$ cat src/rtl/id_range_dispatcher.sv
// id_range_dispatcher: buffers [start,end] ID ranges, splits them into bounded chunks
// and hands each chunk to the lowest-index idle scanner lane, accumulating lane sums.
module id_range_dispatcher #(
    parameter int W          = 48,
    parameter int NUM_LANES  = 8,
    parameter int DEPTH      = 16,
    parameter int CHUNK_LOG2 = 20
) (
    input  logic                             clock,
    input  logic                             reset,
    input  logic                             in_valid,
    output logic                             in_ready,
    input  logic [W-1:0]                     in_start,
    input  logic [W-1:0]                     in_end,
    input  logic                             in_last,
    output logic [NUM_LANES-1:0]             lane_load,
    output logic [NUM_LANES-1:0][W-1:0]      lane_start,
    output logic [NUM_LANES-1:0][W-1:0]      lane_end,
    input  logic [NUM_LANES-1:0]             lane_done,
    input  logic [NUM_LANES-1:0][W-1:0]      lane_sum,
    output logic [W-1:0]                     total_sum,
    output logic [7:0]                       err_count,
    output logic [$clog2(DEPTH):0]           fifo_count,
    output logic                             done
);
    localparam int AW = $clog2(DEPTH);
    localparam logic [W:0] SPAN = (W+1)'({CHUNK_LOG2{1'b1}});

    logic [W-1:0] mem_start [DEPTH];
    logic [W-1:0] mem_end [DEPTH];
    logic [AW-1:0] wr_ptr, rd_ptr;
    logic [AW:0] count_n;
    logic closed, closed_n, cur_valid;
    logic [W-1:0] cur_start, cur_end, chunk_end, done_sum;
    logic [W:0] chunk_lim;
    logic [NUM_LANES-1:0] busy, load;
    logic take, push, pop, dispatch;

    assign take = in_valid && in_ready;
    assign push = take && in_start <= in_end;
    assign pop = !cur_valid && fifo_count != '0;
    assign count_n = fifo_count + (AW+1)'(push) - (AW+1)'(pop);
    assign closed_n = closed || (take && in_last);
    // W+1-bit limit keeps chunks near the top of the ID space from wrapping
    assign chunk_lim = {1'b0, cur_start} + SPAN;
    assign chunk_end = (chunk_lim > {1'b0, cur_end}) ? cur_end : chunk_lim[W-1:0];
    // lowest clear bit of busy selects the lowest-index idle lane
    assign load = cur_valid ? (~busy & (busy + NUM_LANES'(1))) : '0;
    assign dispatch = |load;

    always_comb begin
        done_sum = '0;
        for (int i = 0; i < NUM_LANES; i++)
            done_sum = done_sum + ((busy[i] && lane_done[i]) ? lane_sum[i] : '0);
    end

    always_ff @(posedge clock) begin
        if (push) begin
            mem_start[wr_ptr] <= in_start;
            mem_end[wr_ptr] <= in_end;
        end
    end

    always_ff @(posedge clock) begin
        if (reset) begin
            wr_ptr <= '0;
            rd_ptr <= '0;
            fifo_count <= '0;
            closed <= 1'b0;
            in_ready <= 1'b0;
            cur_valid <= 1'b0;
            cur_start <= '0;
            cur_end <= '0;
            busy <= '0;
            lane_load <= '0;
            lane_start <= '0;
            lane_end <= '0;
            total_sum <= '0;
            err_count <= '0;
            done <= 1'b0;
        end else begin
            if (push)
                wr_ptr <= wr_ptr + AW'(1);
            if (take && in_start > in_end && err_count != 8'hff)
                err_count <= err_count + 8'd1;
            fifo_count <= count_n;
            closed <= closed_n;
            in_ready <= (count_n < (AW+1)'(DEPTH)) && !closed_n;
            if (pop) begin
                cur_valid <= 1'b1;
                cur_start <= mem_start[rd_ptr];
                cur_end <= mem_end[rd_ptr];
                rd_ptr <= rd_ptr + AW'(1);
            end else if (dispatch) begin
                if (chunk_end == cur_end)
                    cur_valid <= 1'b0;
                else
                    cur_start <= chunk_end + W'(1);
            end
            busy <= (busy & ~lane_done) | load;
            lane_load <= load;
            for (int i = 0; i < NUM_LANES; i++) begin
                if (load[i]) begin
                    lane_start[i] <= cur_start;
                    lane_end[i] <= chunk_end;
                end
            end
            total_sum <= total_sum + done_sum;
            if (closed && fifo_count == '0 && !cur_valid && (busy & ~lane_done) == '0)
                done <= 1'b1;
        end
    end
endmodule
$ cat config.mk
export PLATFORM = ihp-sg13g2
export DESIGN_NAME = id_range_dispatcher
export DESIGN_NICKNAME = d
export VERILOG_FILES = /design/src/rtl/id_range_dispatcher.sv
export SDC_FILE = /design/constraint.sdc
export NUM_CORES = 2
export LEC_CHECK = 0
export BUFFER_PORTS_ARGS = -buffer_cell sg13g2_buf_2
export CORE_MARGIN = 18
export CORE_UTILIZATION = 53
export DETAILED_ROUTE_END_ITERATION = 10
export PLACE_DENSITY = 0.83
export SYNTH_ARGS = -nofsm -noshare
export SYNTH_HDL_FRONTEND = slang
export SYNTH_SLANG_ARGS = --single-unit
$ cat constraint.sdc
create_clock -name clock -period 4.9 [get_ports clock]
set_clock_uncertainty 0.2 [all_clocks]
set_input_delay 0.49 -clock clock [delete_from_list [all_inputs] [get_ports clock]]
set_output_delay 0.49 -clock clock [all_outputs]
set_load 0.005 [all_outputs]
-- Word-level counts from Yosys, hierarchy flattened
Memory sizes are Yosys's and may differ from the RTL's. A register that Yosys moved wholly into a read port is not among the register bits.
Cells that the tools add are included.
- muxes and demuxes: 20
- add/subtract/negate cells: 16
- bitwise gates (word level): 5
- shift-type cells: 0
- $lt $le $gt $ge: 4
- div/mod/pow operators: 0
- equal/unequal tests: 3
- multipliers: 0
- reductions and logical operators: 29
- operators with widths (kind ; count):
    $mux W48 ; 12
    $add A48 B48 Y48 ; 8
    $add A48 B20 Y49 const B ; 1
    $gt A49 B48 Y1 ; 1
    $add A48 B1 Y48 const B ; 1
    $eq A48 B48 Y1 ; 1
    $gt A48 B48 Y1 ; 1
    $le A48 B48 Y1 ; 1
    $logic_and A1 B1 Y1 ; 18
    $add A8 B1 Y8 const B ; 2
    $and A8 B8 Y8 ; 2
    $not A8 Y8 ; 2
    $add A4 B1 Y4 const B ; 2
    $logic_not A8 Y1 ; 1
    $mux W4 ; 2
    $mux W8 ; 1
    $ne A8 B8 Y1 const B ; 1
    $or A8 B8 Y8 ; 1
    $reduce_or A8 Y1 ; 1
    $add A5 B1 Y5 ; 1
    $logic_not A5 Y1 ; 1
    $lt A5 B5 Y1 const B ; 1
    $mux W1 ; 5
    $reduce_bool A5 Y1 ; 1
    6 further kinds ; 9
- register bits: 905
- ROM bits: 0
- latch bits: 0
- output and inout bits: 839
- memory bits (writable): 1536
- memories kept: 2
- bits of input ports: 492
- memories (name ; words ; bits a word ; rd ports ; clocked after Yosys merged registers in ; write ports ; line ; source):
    mem_end ; 16 ; 48 ; 1 ; 1 ; 1 ; 30 ; logic [W-1:0] mem_end [DEPTH];
    mem_start ; 16 ; 48 ; 1 ; 1 ; 1 ; 29 ; logic [W-1:0] mem_start [DEPTH];

-- Depth between registers and ports, before layout
- depth in word-level cells: 10
- mapped depth: 37
- depth with buffers taken out: 23

-- Least setup slack after synthesis
No wires, ideal clock.
- path kind: input port to flip-flop
- start: in lane_done[1]
- end: reg total_sum[47]
- required time: 4.575 ns
- path slack: 0.721 ns
- path buffers: 9
- library setup time: 0.125 ns
- arrival: 3.854 ns
- cell stages on the path: 32
- path through: buf_8 > and2_1 > buf_4 > nand3_1 > buf_1 > mux2_1 > nor4_1 > xnor2_1 > a221oi_1 > buf_1 > o21ai_1 > a21oi_1 > or3_1 > buf_1 > nand3b_1 > buf_2 > a221oi_1 > nor4_2 > nor3_2 > a21oi_2 > a221oi_1 > buf_2 > o21ai_1 > buf_4 > o21ai_1 > buf_2 > a21oi_2 > nor4_1 > nor4_2 > o21ai_1 > and3_1 > nor3_2
- word-level cells in the longest chain between the ends: 10
- ends and longest elaborated chain (element ; line ; source):
    start: declaration ; 19 ; input logic [NUM_LANES-1:0] lane_done,
    $logic_and A1 B1 Y1 ; 54 ; done_sum = done_sum + ((busy[i] && lane_done[i]) ? lane_sum[i] : '0);
    $mux W48 ; 54 ;
    $add A48 B48 Y48 (7 in series) ; 54 ;
    $add A48 B48 Y48 ; 108 ; total_sum <= total_sum + done_sum;
    end signal: assignment ; 108 ;
    end: declaration ; 21 ; output logic [W-1:0] total_sum,
No other way between the ends.
A chain may end at the register's enable or synchronous reset.

-- Worst setup path in the final report
- start: in lane_done[5]
- end: reg total_sum[35]
- word-level cells in the longest chain between the ends: 6
- ends and longest elaborated chain (element ; line):
    $logic_and A1 B1 Y1 ; 54
    $mux W48 ; 54
    $add A48 B48 Y48 (3 in series) ; 54
    $add A48 B48 Y48 ; 108
No other way between the ends.

==> key figures <==
Setup path
  • WP buf/inv: 3
  • Endpoint class of the critical path: flop
  • Worst path arrival time: 4.88 ns
  • Max FO, Critical Path: 6
  • Slowest cell on crit path: dlygate4sd3_1
  • Crit path required time: 5.04 ns
  • R2R setup slack: 0.19 ns
  • Critical path type: in2reg
  • Critical Path Max Stage Delay: 0.35 ns
  • Most used cell, CP: xnor2_1
  • Top cell family by delay on the critical path: compound AO/OA/AOI/OAI gates
  • Worst Setup Start Kind: input pin

Timing
  • Tmin final: 4.740 ns
  • Final TNS setup: 0 ns
  • Final Hold Vio Count: 0
  • Fmax: 0.2110 GHz
  • Slew Viols, Final: 0
  • Worst Tran Pin Value: 1.047 ns
  • Final setup viols: 0
  • Final Cycle Share: 96.73%
  • Final worst slack: 0.1603 ns
  • Relative slew margins: 58.23%
  • Max-fanout violation count: 2

Floorplanning
  • Number of placed I/O pins: 1331
  • Die height: 707.4 um
  • Core Rows: 177
  • Die area: 500400 um2
  • Initial Util: 53.21%
  • Die width: 707.4 um
  • Placeable Area: 449000 um2
  • Well Taps: 0

Drt
  • DR WL Metal3: 298400 um
  • Final ANT Viol Nets: 0
  • Metal4 WL post-DR: 48270 um
  • Residual DRC: 0
  • DRT Metal2 WL: 306400 um
  • Final Routed Wirelength: 655900 um
  • Drt pass-1 iters: 5
  • Initial drt markers: 9215
  • Via count: 107500
  • Via density: 6.393
  • WL/cell: 38.99 um

Global route
  • Initial antenna violation count: 27
  • First-pass GRT wire length: 913000 um
  • GRT overflow: 0
  • GRT Util Overall: 16.04%
  • Largest net degree at the start of global routing: 17
  • Number of global-route vias before repair: 103800

Place
  • IO buf count: 1330
  • Place WS: -0.1661 ns
  • Placed cell area: 268000 um2
  • Hpwl dp: 506500 um
  • RD Place Congestion: 0.6487
  • Placed cell count: 16300

Finish
  • Final core occ: 64.11%
  • Final Cell Area: 287800 um2
  • Share of cells above drive strength 1: 11.94%
  • Fillcell total: 20230
  • Final std cells w/o fill: 16820
  • Nets: 17300
  • Layout area overhead: 20.49%

Status
  • Status: complete, but fails checks
  • Failing checks: max-fanout violations

Clocking
  • # H-tree levels: 6
  • Worst-skew pair later-pin latency: 0.48 ns
  • Worst-path clk slew: 0.03 ns
  • CTS Sinks: 2493
  • Num CTS Buffers: 393
  • Clock root cell: buf_16
  • CTS tree: built
  • Clock buffer depth: 4

Yosys
  • Mapped Cells: 12560
  • Largest cells by area after synthesis: dfrbpq_1 51%, mux2_1 10%, mux4_1 7.7%
  • Sequential area share after synthesis: 51.13%
  • Post-synth top area cell: dfrbpq_1
  • #FFs+latches synth: 2493
  • Post-synthesis cell type count: 39
  • Main synth FF type: dfrbpq_1
  • YS warnings: 1
  • Commonest cells post-synth: 2493 x dfrbpq_1, 2445 x nand2_1, 1345 x mux2_1, 1232 x buf_1, 1080 x a21oi_1
  • Avg Cell Area, Syn: 19.02 um2
  • Count leader, synth: dfrbpq_1
  • Area of the mapped netlist: 238900 um2
  • Area fraction of the dominant cell type after synthesis: 51.13%

Power and ir drop
  • Pwr Density: 220.0 nW/um2
  • Pleak: 12120 nW
  • Peak supply drop: 19.19 mV

Min path
  • Min-delay worst type: reg2reg

Run
  • Max-cap check violation count: 0
-- flip-flops by register name, summed over array words and instances, names as in the netlist, 5 cells and up, named ones only --
register / cells
lane_load: 8
lane_end: 384
fifo_count: 5
err_count: 8
mem_end: 768
total_sum: 48
cur_start: 48
lane_start: 384
mem_start: 768
busy: 8
cur_end: 48
-- worst paths after layout --
kind / depth (start not counted) / endpoint / start
worst max-delay path: 25 / total_sum[35] / lane_done[5]
worst min-delay path: 2 / mem_start[10][24] / mem_start[10][24]
worst max register to register: 26 / total_sum[35] / busy[3]
worst min register to register: 2 / mem_start[10][24] / mem_start[10][24]
-- layout by cell type (no fill, tap or decap), types with 18 or more instances in the layout --
master	instances
nor3_1	92
a22oi_1	69
or2_1	74
and2_1	111
buf_8	35
nand3_1	245
buf_2	1496
buf_1	1200
nor4_1	35
dlygate4sd3_1	76
mux2_1	1345
a21oi_1	1079
dfrbpq_1	2490
tiehi	2493
nand2b_1	113
nand2_1	2444
inv_1	161
a21o_1	88
and3_1	48
buf_4	33
nor2b_1	105
a221oi_1	56
and4_1	18
xnor2_1	616
mux4_1	480
o21ai_1	612
nand4_1	68
xor2_1	234
buf_16	401
nor2_1	414
-- logic make-up after synthesis --
logic type | synth area share, %
simple gates | 12.76
flops | 51.13
compound gates | 7.578
mux | 17.87
buf+inv | 5.494
xor+xnor | 5.165
other cells | 0.003038
-- layer usage --
metal   GRT usage (%)  part of all wire [%]  up-vias
Metal1              -                     -    51150
Metal2          36.92                    47    51150
Metal3          26.56                    46     5063
Metal4          1.547                   7.4      181
Metal5         0.1368                  0.42        -
-- tightest hold or removal path: stages, from the launching register on --
cell	delay (ns)
dfrbpq_1	0.17
nand2_1	0.04
o21ai_1	0.04
-- stage by stage --
stage                     hold slack (ns)  power [W]
after detailed placement          0.07518    0.04475
final                             0.08006    0.06333
after CTS                       0.0009646    0.06285
after global placement            0.07107    0.04454
after floorplan                   0.06218    0.03995
after global routing             0.008331    0.06497
-- cell type report --
cell class / count / area [um2] / share of cell area, %
sequential: 2493 / 122100 / 42.43
clock buffer: 401 / 18190 / 6.320
inverter: 160 / 870.9 / 0.3026
tie: 2493 / 18090 / 6.286
antenna: 4 / 21.77 / 0.007565
multi-input combinational: 8428 / 103700 / 36.02
timing repair buffer: 2840 / 24830 / 8.626
clock inverter: 2 / 12.70 / 0.004413
-- what timing repair did --
action / CTS / global route
hold buffers: 68 / 8
endpoints found under the hold margin: 229 / 13
resized for setup: 1 / 25
setup buffers: 0 / 34
pin swaps: 0 / 30
setup endpoints to repair: 5 / 160
-- report_power, final --
group,switching [W],internal (W),total (W)
Combinational,0.00862,0.00573,0.0144
Sequential,0.000975,0.0297,0.0307
Clock,0.00640,0.0119,0.0183
Total,0.0160,0.0473,0.0633
Note: power is estimated with default switching activity, not from simulation.
